**src/rtl/debounce_filter_pkg.sv**
```systemverilog
// rtl/debounce_filter_pkg.sv - shared types and helpers for the debounce filter
//
// Purpose : per-channel state encoding and a constant clog2 used to size
//           the qualification counters.
// Contents: chan_state_e (ST_STABLE = 0, ST_QUALIFY = 1), clog2().
package debounce_filter_pkg;

    typedef enum logic {
        ST_STABLE  = 1'b0,
        ST_QUALIFY = 1'b1
    } chan_state_e;

    // Ceiling log2, never less than 1 so that a counter always has one bit.
    function automatic int clog2(input int value);
        int          result;
        longint      power;
        result = 0;
        power  = 1;
        while (power < longint'(value)) begin
            power  = power << 1;
            result = result + 1;
        end
        return (result < 1) ? 1 : result;
    endfunction

endpackage

```
**src/rtl/debounce_filter_channel.sv**
```systemverilog
// rtl/debounce_filter_channel.sv - single-line debouncer with edge strobes
//
// Purpose : accepts a new level on i_input only after it has differed from
//           the current level for STABLE_CYCLES consecutive clock edges.
// Ports   : i_clk    clock, posedge
//           i_rst_n  asynchronous active-low reset
//           i_input  synchronized raw line
//           o_level  debounced level (registered)
//           o_rise   one-cycle strobe on accepted 0->1
//           o_fall   one-cycle strobe on accepted 1->0
module debounce_filter_channel
    import debounce_filter_pkg::*;
#(
    parameter int   STABLE_CYCLES = 16,
    parameter logic INIT_VALUE    = 1'b0
) (
    input  logic i_clk,
    input  logic i_rst_n,
    input  logic i_input,
    output logic o_level,
    output logic o_rise,
    output logic o_fall
);

    localparam int             CW        = clog2(STABLE_CYCLES + 1);
    localparam logic [CW-1:0]  LAST      = CW'(STABLE_CYCLES - 1);
    // With a single required sample the first differing edge is also the last.
    localparam bit             IMMEDIATE = (STABLE_CYCLES == 1);

    chan_state_e   state_q, state_d;
    logic [CW-1:0] cnt_q,   cnt_d;
    logic          level_q, level_d;
    logic          rise_q,  rise_d;
    logic          fall_q,  fall_d;

    always_ff @(posedge i_clk or negedge i_rst_n) begin
        if (!i_rst_n) begin
            state_q <= ST_STABLE;
            cnt_q   <= '0;
            level_q <= INIT_VALUE;
            rise_q  <= 1'b0;
            fall_q  <= 1'b0;
        end else begin
            state_q <= state_d;
            cnt_q   <= cnt_d;
            level_q <= level_d;
            rise_q  <= rise_d;
            fall_q  <= fall_d;
        end
    end

    // The counter holds the number of differing samples already seen, so
    // the first differing edge loads 1 and acceptance happens on the edge
    // where the count reaches STABLE_CYCLES-1 (the STABLE_CYCLES-th sample).
    always_comb begin
        state_d = state_q;
        cnt_d   = cnt_q;
        level_d = level_q;
        rise_d  = 1'b0;
        fall_d  = 1'b0;
        unique case (state_q)
            ST_STABLE: begin
                cnt_d = '0;
                if (i_input != level_q) begin
                    if (IMMEDIATE) begin
                        level_d = i_input;
                        rise_d  = i_input;
                        fall_d  = ~i_input;
                    end else begin
                        cnt_d   = CW'(1);
                        state_d = ST_QUALIFY;
                    end
                end
            end
            ST_QUALIFY: begin
                // Returning to the old level wins even on the final edge.
                if (i_input == level_q) begin
                    cnt_d   = '0;
                    state_d = ST_STABLE;
                end else if (cnt_q == LAST) begin
                    cnt_d   = '0;
                    state_d = ST_STABLE;
                    level_d = i_input;
                    rise_d  = i_input;
                    fall_d  = ~i_input;
                end else begin
                    cnt_d = cnt_q + CW'(1);
                end
            end
            default: begin
                cnt_d   = '0;
                state_d = ST_STABLE;
            end
        endcase
    end

    assign o_level = level_q;
    assign o_rise  = rise_q;
    assign o_fall  = fall_q;

endmodule

```
**src/rtl/debounce_filter.sv**
```systemverilog
// rtl/debounce_filter.sv - WIDTH independent debouncers with edge strobes
//
// Purpose : debounces already-synchronized lines; each bit is an independent
//           debounce_filter_channel.
// Ports   : i_clk     clock, posedge
//           i_rst_n   asynchronous active-low reset
//           iv_input  synchronized raw lines [WIDTH]
//           ov_level  debounced levels [WIDTH]
//           ov_rise   one-cycle 0->1 strobes [WIDTH]
//           ov_fall   one-cycle 1->0 strobes [WIDTH]
module debounce_filter
    import debounce_filter_pkg::*;
#(
    parameter int               WIDTH         = 1,
    parameter int               STABLE_CYCLES = 16,
    parameter logic [WIDTH-1:0] INIT_VALUE    = '0
) (
    input  logic             i_clk,
    input  logic             i_rst_n,
    input  logic [WIDTH-1:0] iv_input,
    output logic [WIDTH-1:0] ov_level,
    output logic [WIDTH-1:0] ov_rise,
    output logic [WIDTH-1:0] ov_fall
);

    for (genvar b = 0; b < WIDTH; b++) begin : g_chan
        debounce_filter_channel #(
            .STABLE_CYCLES (STABLE_CYCLES),
            .INIT_VALUE    (INIT_VALUE[b])
        ) u_chan (
            .i_clk   (i_clk),
            .i_rst_n (i_rst_n),
            .i_input (iv_input[b]),
            .o_level (ov_level[b]),
            .o_rise  (ov_rise[b]),
            .o_fall  (ov_fall[b])
        );
    end

endmodule
```
**config.mk**
```make
export PLATFORM = ihp-sg13g2
export DESIGN_NAME = debounce_filter
export DESIGN_NICKNAME = d
export VERILOG_FILES = /design/src/rtl/debounce_filter_pkg.sv /design/src/rtl/debounce_filter_channel.sv /design/src/rtl/debounce_filter.sv
export SDC_FILE = /design/constraint.sdc
export NUM_CORES = 1
export LEC_CHECK = 0
export BUFFER_PORTS_ARGS = -buffer_cell sg13g2_buf_2
export CAP_MARGIN = 10
export CORE_AREA = 18 18 81 84
export DETAILED_ROUTE_END_ITERATION = 12
export DIE_AREA = 0 0 99 102
export GPL_ROUTABILITY_DRIVEN = 0
export GPL_TIMING_DRIVEN = 1
export PLACE_DENSITY = 0.35
export SLEW_MARGIN = 20
export SYNTH_ARGS = -nofsm -noshare
export SYNTH_HDL_FRONTEND = slang
export SYNTH_SLANG_ARGS = --single-unit
```
**constraint.sdc**
```tcl
create_clock -name i_clk -period 2.5 [get_ports i_clk]
set_clock_uncertainty 0.2 [all_clocks]
set_input_delay 0 -clock i_clk [delete_from_list [all_inputs] [get_ports i_clk]]
set_output_delay 0 -clock i_clk [all_outputs]
set_load 0.02 [all_outputs]
```
==> metrics.yaml, run 1 <==
hold_ws_ps: 87.7
rows: 17
clkTransAtPathRegs_ps: 50
report.final.slew_viol_count: 0
via_per_inst: 5.30
p_per_area_nw_per_um2: 336
reg2reg_slack_ps: 1400
synth_top_area_share_pct: 66.6
clk_latency_ps: 150
clock_sink_count: 9
ys_seq_area_share_pct: 66.6
wl_metal4_um: 0
cts_resized: 0
dieHeight_um: 102
status: "finished clean"
synth.cell_area_um2: 662
reg2reg_from: "g_chan[0].u_chan.cnt_q[0]$_DFF_PN0_"
regToRegEndpoint: "g_chan[0].u_chan.o_level$_DFFE_PN0P_"
hold_class: "flip-flop to flip-flop"
num_vias: 228
cp_max_fo: 5
setup_viol: 0
die_w_um: 99
yosys.cell_types.count: 14
worstSetupStartpointType: "flip-flop"
avgSynthCellArea_um2: 21.4
track_usage_pct: 1.52
drv_fanout: 0
grt_pass1_wl_mm: 1.51
taps: 0
layout-drive-gt1-share_pct: 20.9
drv_cap: 0
top_layer: "Metal3"
ff_latch_area_um2: 441
synth_seq_cells: 9
fmax_mhz: 913
synth.net_count: 34
area_growth_pct: 17.8
cts_tree: "built"
leakage_nw: 202
io_buffer_count: 5
post-cts-setup-buffers: 0
root_buffer: "buf_2"
io_pins: 6
yosys-top-cells-area: "dfrbpq_1 67%, nor2_1 6.6%, xnor2_1 4.4%"
grt_overflow: 0
relSlewSlack_pct: 90.7
fillers: 295
dieArea_um2: 10100
avgRoutedWirePerCell_um: 21.2
layout_setup_ws_ps: 1400
crit_path_end: "g_chan[0].u_chan.o_level$_DFFE_PN0P_"
design_area_um2: 780
metal3WireLength_um: 495
initial_core_util_pct: 16.5
route.detailed.drc: 0
finalHoldViolCount: 0
ant_nets: 0
path_class: "flip-flop to flip-flop"
synth_top_area_cell: "dfrbpq_1"
wl_metal2_um: 418
dp_slack_ps: 1410
reg2regPathDepth: 3
period_share_pct: 43.8
hold_buffers: 2
grt_pass1_vias: 256
rsz0062_at_grt: "no"
crit_start: "g_chan[0].u_chan.cnt_q[0]$_DFF_PN0_"
endpoint_kind: "flip-flop"
syn_inst: 31
multi_input_area_um2: 210
grt_max_degree: 9
placed_cell_area_um2: 715
final_core_util_pct: 19.5
period_needed_ps: 1100
routed_wl_um: 913
dr.pass1.iters: 3
drtIter0Drc: 9
crit_required_ps: 2350
antenna_found_initial: 0
antenna_cells: 0
tritoncts.num_buffers: 3
fin_nets: 47
htree_levels: 1
core_area_um2: 4010
ir_worst_vdd_mv: 0.897
worst_pin_slew_ps: 233
cp.arrival_ps: 940
max-clock-path-buffers: 2
fin_setup_tns_ps: 0
ys_warn_count: 1
==> sequential cells by signal, indices dropped and copies added, names as in the netlist <==
| signal | count |
|---|---|
| g_chan.u_chan.cnt_q | 5 |
| g_chan.u_chan.o_fall | 1 |
| g_chan.u_chan.o_level | 1 |
| g_chan.u_chan.o_rise | 1 |
| g_chan.u_chan.state_q | 1 |
==> routing by layer <==
layer	GRT usage (%)	up-vias
Metal1	-	130
Metal2	2.87	98
Metal3	3.16	0
Metal4	0	0
Metal5	0	-
==> cell families after synthesis <==
kind of cell	Yosys count	share of synthesized area [%]
flip-flops	9	66.6
AND/OR/NAND/NOR	14	18.9
multiplexers	1	2.74
buffers and inverters	2	1.64
XOR/XNOR	4	8.77
AO/OA/AOI/OAI	1	1.37
==> metrics by stage <==
step	power, mW	std cells
after floorplan	0.204	31
after global placement	0.208	37
after detailed placement	0.208	37
after CTS	0.265	43
after global routing	0.275	43
final	0.262	43
==> cells in the final DEF (no fill, tap or decap), drive strengths merged <==
cell / count
xor2: 2
nand4: 1
a21oi: 1
nor3: 1
dlygate4sd3: 2
dfrbpq: 9
inv: 3
buf: 9
nand2: 2
xnor2: 2
mux2: 1
and3: 1
nand3: 1
nor2: 6
and2: 1
nand2b: 1
==> critical path, stage by stage, from the launching register on <==
cell,delay [ps]
dfrbpq_1,250
nand4_1,180
nor3_2,170
mux2_1,190
==> area by class of cell <==
type                    count  area share (%)
multi-input cells          20            27.0
repair buffers              8            10.9
clock inverters             1           0.698
flip-flops and latches      9            56.5
inverters                   2            1.40
clock buffers               3            3.49
==> Yosys cell counts <==
| cell | count |
|---|---|
| a21oi_1 | 1 |
| and2_1 | 1 |
| and3_1 | 1 |
| dfrbpq_1 | 9 |
| inv_1 | 2 |
| mux2_1 | 1 |
| nand2_1 | 2 |
| nand2b_1 | 1 |
| nand3_1 | 1 |
| nand4_1 | 1 |
| nor2_1 | 6 |
| nor3_2 | 1 |
| xnor2_1 | 2 |
| xor2_1 | 2 |
==> worst min-delay path by stage <==
stage	from	endpoint	slack (ps)	cells past startpoint
after global placement	i_rst_n	g_chan[0].u_chan.o_fall$_DFF_PN0_	-40	1
after detailed placement	i_rst_n	g_chan[0].u_chan.o_fall$_DFF_PN0_	-30	1
after CTS	g_chan[0].u_chan.cnt_q[4]$_DFF_PN0_	g_chan[0].u_chan.cnt_q[4]$_DFF_PN0_	90	2
after global routing	g_chan[0].u_chan.cnt_q[4]$_DFF_PN0_	g_chan[0].u_chan.cnt_q[4]$_DFF_PN0_	100	2
after floorplan	i_rst_n	g_chan[0].u_chan.cnt_q[0]$_DFF_PN0_	-100	0
final	g_chan[0].u_chan.cnt_q[4]$_DFF_PN0_	g_chan[0].u_chan.cnt_q[4]$_DFF_PN0_	90	2
==> report_power, final <==
part           internal [mW]  switching (mW)
Clock                 0.0250          0.0303
Sequential             0.196         0.00198
Combinational        0.00452         0.00428
No activity file was read; power rests on OpenSTA's default activity.
==> run 2, diff against run 1 <==
ABC_AREA = 1   (was default)
PLACE_DENSITY = 0.36   (was 0.35)
clock period = 0.9 ns   (was 2.5 ns; I/O delays follow)
==> metrics.yaml, run 2 <==
status: "finished, violations left"
violations: "hold timing, setup timing"
track_usage_pct: 1.65  # +0.13 points
synth_comb_area_leader: "simple AND/OR/NAND/NOR gates"
synth.cell_area_um2: 677  # +2.2%
io_pins: 6  # unchanged
cp_max_fo: 3  # -2
crit_required_ps: 730  # -1620 ps
layout_commonest_cell: "buf_1"
rsz0062_at_grt: "yes"
synth_top_area_cell: "dfrbpq_1"
yosys.area_share.simple_pct: 24.4  # +5.5 points
synth_flop_cell: "dfrbpq_1"
yosys.cell_types.count: 12  # -2
initial_core_util_pct: 16.9  # +0.36 points
cp_slowest_stage_delay_ps: 200  # -50 ps
post-dp-hpwl_um: 815
layout-drive-gt1-share_pct: 36.7  # +16 points
leakage_nw: 194  # -4.1%
clkTransAtPathRegs_ps: 50  # about the same
synth_compound_area_share_pct: 2.68  # +1.3 points
ys_seq_area_share_pct: 65.1  # -1.4 points
die_w_um: 99  # unchanged
synth.net_count: 41  # +21%
ys_warn_count: 1  # unchanged
grt_pass1_vias: 293  # +14%
hold_class: "primary input to flip-flop"
worstSetupStartpointType: "flip-flop"
area_growth_pct: 34.3
drv_fanout: 0  # unchanged
synth_common_cells: "9 x dfrbpq_1, 7 x inv_1, 5 x nor2_1, 5 x nor3_1"
via_per_inst: 4.78  # -9.8%
worst_pin_slew_ps: 170  # -62.8 ps
setup_viol: 2  # +2
largest_register: "g_chan.u_chan.cnt_q"
crit_slowest_cell: "dfrbpq_2"
clock_sink_count: 9  # unchanged
layout_setup_ws_ps: -24.0  # -1430 ps
path_cells: "nand2_2 > nor2_2 > nand3_1 > nor3_2"
layout_common_cells: "11 x buf_1, 8 x buf_2, 6 x inv_1, 5 x dfrbpq_2"
root_buffer: "buf_2"
dieArea_um2: 10100  # unchanged
drtIter0Drc: 18  # +9
dp_cells: 51  # +38%
ir_worst_vdd_mv: 4.44  # +400%
drv_cap: 0  # unchanged
routed_wl_mm: 1.11  # +22%
ant_nets: 0  # unchanged
hold_buffers: 2  # unchanged
dieHeight_um: 102  # unchanged
dr.pass1.iters: 2  # -1
synthMuxAreaShare_pct: 0  # -2.7 points
path_class: "flip-flop to flip-flop"
hold_ws_ps: -207  # -294 ps
cp.arrival_ps: 750  # -190 ps
relSlewSlack_pct: 93.2  # +2.5 points
fmax_mhz: 1080  # +19%
num_vias: 287  # +26%
grt_pass1_wl_mm: 1.66  # +10%
finalHoldViolCount: 7  # +7
yosys-top-cells-area: "dfrbpq_1 65%, nor3_1 6.7%, inv_1 5.6%"
htree_levels: 1  # unchanged
fin_nets: 64  # +36%
antenna_found_initial: 0  # unchanged
yosysMostFrequentCell: "dfrbpq_1"
avgRoutedWirePerCell_um: 18.6  # -13%
avgSynthCellArea_um2: 17.8  # -17%
synthXorXnorAreaFrac_pct: 2.14  # -6.6 points
syn_inst: 38  # +23%
fin_setup_tns_ps: -41.2  # -41.2 ps
period_share_pct: 103  # +59 points
taps: 0  # unchanged
period_needed_ps: 924  # -171 ps
design_area_um2: 909  # +17%
stdcell_count: 60  # +40%
rows: 17  # unchanged
largest_reg_flops: 5  # unchanged
max-clock-path-buffers: 2  # unchanged
cts_tree: "built"
tritoncts.num_buffers: 3  # unchanged
report.final.slew_viol_count: 0  # unchanged
core_area_um2: 4010  # unchanged
p_per_area_nw_per_um2: 829  # +150%
clk_latency_ps: 160  # about the same
antenna_cells: 0  # unchanged
synth_seq_cells: 9  # unchanged
placed_cell_area_um2: 782  # +9.4%
grt_overflow: 0  # unchanged
grt_max_degree: 7  # -2
route.detailed.drc: 0  # unchanged
endpoint_kind: "flip-flop"
synth_top_area_share_pct: 65.1  # -1.4 points
io_buffer_count: 5  # unchanged
-- run 2: repair_timing --
| action | in CTS | in global routing |
|---|---|---|
| gates resized for setup | 0 | 11 |
| pin swaps | 0 | 2 |
| endpoints found under the setup margin | 1 | 8 |
| hold endpoints to repair | 14 | 6 |
| setup buffers | 0 | 3 |
-- run 2: cells by family after synthesis --
logic type / count (synthesis)
buffers and inverters: 7
AO/OA/AOI/OAI: 2
AND/OR/NAND/NOR: 19
flip-flops: 9
XOR/XNOR: 1
-- run 2: layout make-up --
cell class              count  area [µm²]
multi-input cells          22         223
flip-flops and latches      9         450
repair buffers             18         158
fillers                   298        3100
inverters                   7        45.4
clock buffers               3        27.2
clock inverters             1        5.44
-- run 2: final timing paths --
path	start	to	slack, ps	cells past startpoint
max in group asynchronous	i_rst_n	g_chan[0].u_chan.o_fall$_DFF_PN0_	80	3
hold reg to reg	g_chan[0].u_chan.cnt_q[4]$_DFF_PN0_	g_chan[0].u_chan.cnt_q[4]$_DFF_PN0_	90	1
setup / recovery	g_chan[0].u_chan.cnt_q[0]$_DFF_PN0_	g_chan[0].u_chan.o_fall$_DFF_PN0_	-20	4
min in group asynchronous	i_rst_n	g_chan[0].u_chan.o_level$_DFFE_PN0P_	230	2
setup reg to reg	g_chan[0].u_chan.cnt_q[0]$_DFF_PN0_	g_chan[0].u_chan.o_fall$_DFF_PN0_	-20	4
hold / removal	iv_input	g_chan[0].u_chan.o_fall$_DFF_PN0_	-210	2
-- run 2: metal layers --
metal	track usage [%]	wire, µm	vias to the layer above
Metal3	2.04	346	0
Metal4	0	0	0
Metal5	0	0	-
Metal2	4.84	766	116
Metal1	-	-	171
-- run 2: worst max-delay path, delay by kind of cell (launching register included) --
| family | cells | cell delay (ps) |
|---|---|---|
| flip-flops | 1 | 200 |
| AND/OR/NAND/NOR | 4 | 410 |
-- run 2: through the flow --
step	worst slack, ps	hold WS (ps)	utilization, %	total power, mW
6_report	-24.0	-207	22.7	0.754
5_1_grt	-101	-212	22.7	0.780
4_1_cts	-24.2	-206	21.1	0.748
3_5_place_dp	-5.90	-38.4	19.5	0.588
3_3_place_gp	-42.9	-34.7	19.5	0.590
2_1_floorplan	42.3	-142	-	0.569
-- run 2: power breakdown --
part / internal (mW) / total [mW] / switching [mW]
combinational: 0.0219 / 0.0469 / 0.0250
clock: 0.0695 / 0.156 / 0.0861
sequential: 0.546 / 0.551 / 0.00494
==> run 3, diff against run 2 <==
--- a/constraint.sdc
+++ b/constraint.sdc
@@ -4,2 +4,2 @@
 set_output_delay 0 -clock i_clk [all_outputs]
-set_load 0.02 [all_outputs]
+set_load 0.05 [all_outputs]
==> metrics.yaml, run 3 (synthesis gave the netlist of run 2 again) <==
layout_commonest_cell: "buf_1"
dp_cells: 51  # unchanged
largest_register: "g_chan.u_chan.cnt_q"
route.detailed.drc: 0  # unchanged
routed_wl_mm: 1.04  # -7.0%
root_buffer: "buf_2"
setup_viol: 7  # +5
grt_max_degree: 8  # +1
layout-drive-gt1-share_pct: 32.2  # -4.5 points
p_comb_share_pct: 5.8  # -0.4 points
endpoint_kind: "flip-flop"
layout_setup_ws_ps: -43.5  # -19.5 ps
initial_core_util_pct: 16.9  # unchanged
cp.arrival_ps: 770  # +20 ps
hold_path_end: "g_chan[0].u_chan.o_fall$_DFF_PN0_"
track_usage_pct: 1.66  # +0.010 points
p_clk_share_pct: 21.0  # +0.3 points
finalHoldViolCount: 6  # -1
period_share_pct: 105  # +2.2 points
switching_share_pct: 15.4  # +0.016 points
die_w_um: 99  # unchanged
htree_levels: 1  # unchanged
status: "finished, violations left"
clkTransAtPathRegs_ps: 60  # about the same
cts_tree: "built"
hold_ws_ps: -204  # +2.71 ps
grt_overflow: 0  # unchanged
taps: 0  # unchanged
largest_reg_flops: 5  # unchanged
ant_nets: 0  # unchanged
rsz0062_at_grt: "yes"
hold_buffers: 2  # unchanged
antenna_found_initial: 0  # unchanged
reg2regPathDepth: 4  # unchanged
hold_path_depth: 2  # unchanged
hold_class: "primary input to flip-flop"
fin_nets: 63  # -1.6%
io_pins: 6  # unchanged
area_growth_pct: 32.7
report.final.slew_viol_count: 0  # unchanged
p_per_area_nw_per_um2: 832  # +0.29%
crit_required_ps: 730  # about the same
drv_fanout: 0  # unchanged
violations: "hold timing, setup timing"
reg2reg_slack_ps: -40  # -20 ps
grt_pass1_vias: 315  # +7.5%
clk_latency_ps: 160  # about the same
dp_slack_ps: 5.13  # +11.0 ps
avgRoutedWirePerCell_um: 17.5  # -5.4%
dr.pass1.iters: 3  # +1
clock_sink_count: 9  # unchanged
antenna_cells: 0  # unchanged
p_int_mw: 0.632  # -0.93%
num_vias: 294  # +2.4%
hp-start: "iv_input"
p_sw_mw: 0.115  # -0.81%
critPathTopFamily: "simple AND/OR/NAND/NOR gates"
dieArea_um2: 10100  # unchanged
reg2reg_from: "g_chan[0].u_chan.cnt_q[1]$_DFF_PN0_"
rows: 17  # unchanged
relSlewSlack_pct: 93.7  # +0.51 points
path_class: "flip-flop to flip-flop"
crit_buf_inv: 0  # unchanged
post-dp-hpwl_um: 780  # -4.3%
fmax_mhz: 1060  # -2.1%
via_per_inst: 4.98  # +4.2%
cp_max_fo: 3  # unchanged
layout_common_cells: "10 x buf_1, 8 x buf_2, 7 x inv_1, 7 x dfrbpq_1"
drv_cap: 0  # unchanged
drtIter0Drc: 14  # -4
cp_slowest_stage_delay_ps: 200  # about the same
grt_pass1_wl_mm: 1.73  # +3.9%
seqPwrFrac_pct: 73.2  # about the same
dieHeight_um: 102  # unchanged
max-clock-path-buffers: 2  # unchanged
period_needed_ps: 944  # +19.5 ps
crit_slowest_cell: "dfrbpq_2"
leakage_nw: 197  # +1.5%
worstSetupStartpointType: "flip-flop"
tritoncts.num_buffers: 3  # unchanged
fin_setup_tns_ps: -139  # -97.4 ps
worst_pin_slew_ps: 157  # -12.7 ps
core_area_um2: 4010  # unchanged
regToRegEndpoint: "g_chan[0].u_chan.o_rise$_DFF_PN0_"
ir_worst_vdd_mv: 2.29  # -48%
io_buffer_count: 5  # unchanged
stdcell_count: 59  # -1.7%
path_cells: "nand2_2 > nor2_2 > nand3_1 > nor3_1"
[run 3: how the worst max path moves through the flow]
stage,end,from,cells past startpoint,slack (ps)
finish,g_chan[0].u_chan.o_rise$_DFF_PN0_,g_chan[0].u_chan.cnt_q[1]$_DFF_PN0_,4,-40
global route,g_chan[0].u_chan.o_rise$_DFF_PN0_,g_chan[0].u_chan.cnt_q[0]$_DFF_PN0_,4,-100
CTS,g_chan[0].u_chan.o_fall$_DFF_PN0_,g_chan[0].u_chan.cnt_q[0]$_DFF_PN0_,4,-20
detailed placement,g_chan[0].u_chan.o_level$_DFFE_PN0P_,g_chan[0].u_chan.cnt_q[0]$_DFF_PN0_,4,5
global placement,g_chan[0].u_chan.o_rise$_DFF_PN0_,g_chan[0].u_chan.cnt_q[1]$_DFF_PN0_,4,-20
floorplan,g_chan[0].u_chan.cnt_q[3]$_DFF_PN0_,g_chan[0].u_chan.o_level$_DFFE_PN0P_,4,-7
[run 3: what timing repair did]
item | CTS | global route
gates resized for setup | 1 | 6
setup buffers | 0 | 2
endpoints found under the hold margin | 15 | 4
pin swaps | 0 | 5
setup endpoints to repair | 2 | 7
[run 3: metal layers]
| layer | global-route usage (%) | routed length, µm |
|---|---|---|
| Metal4 | 0 | 14 |
| Metal5 | 0 | 0 |
| Metal2 | 4.89 | 659 |
| Metal3 | 2.04 | 361 |
[run 3: final cells by class]
type	instances	area [µm²]
inverters	7	39.9
clock buffers	3	27.2
fillers	293	3110
clock inverters	1	5.44
flip-flops and latches	9	445
multi-input cells	22	230
repair buffers	17	151
[run 3: through the flow]
| step | util [%] | instance area, µm² | power (mW) |
|---|---|---|---|
| detailed placement | 19.5 | 782 | 0.589 |
| finish | 22.4 | 898 | 0.747 |
| global route | 22.4 | 898 | 0.779 |
| global placement | 19.5 | 782 | 0.590 |
| floorplan | - | 679 | 0.570 |
| CTS | 21.3 | 855 | 0.747 |
[run 3: power groups by stage]
stage	sequential (mW)	combinational [mW]	clock (mW)
finish	0.547	0.0431	0.157
global route	0.546	0.0483	0.184
CTS	0.546	0.0397	0.161
detailed placement	0.555	0.0340	0
global placement	0.555	0.0351	0
floorplan	0.556	0.0137	0
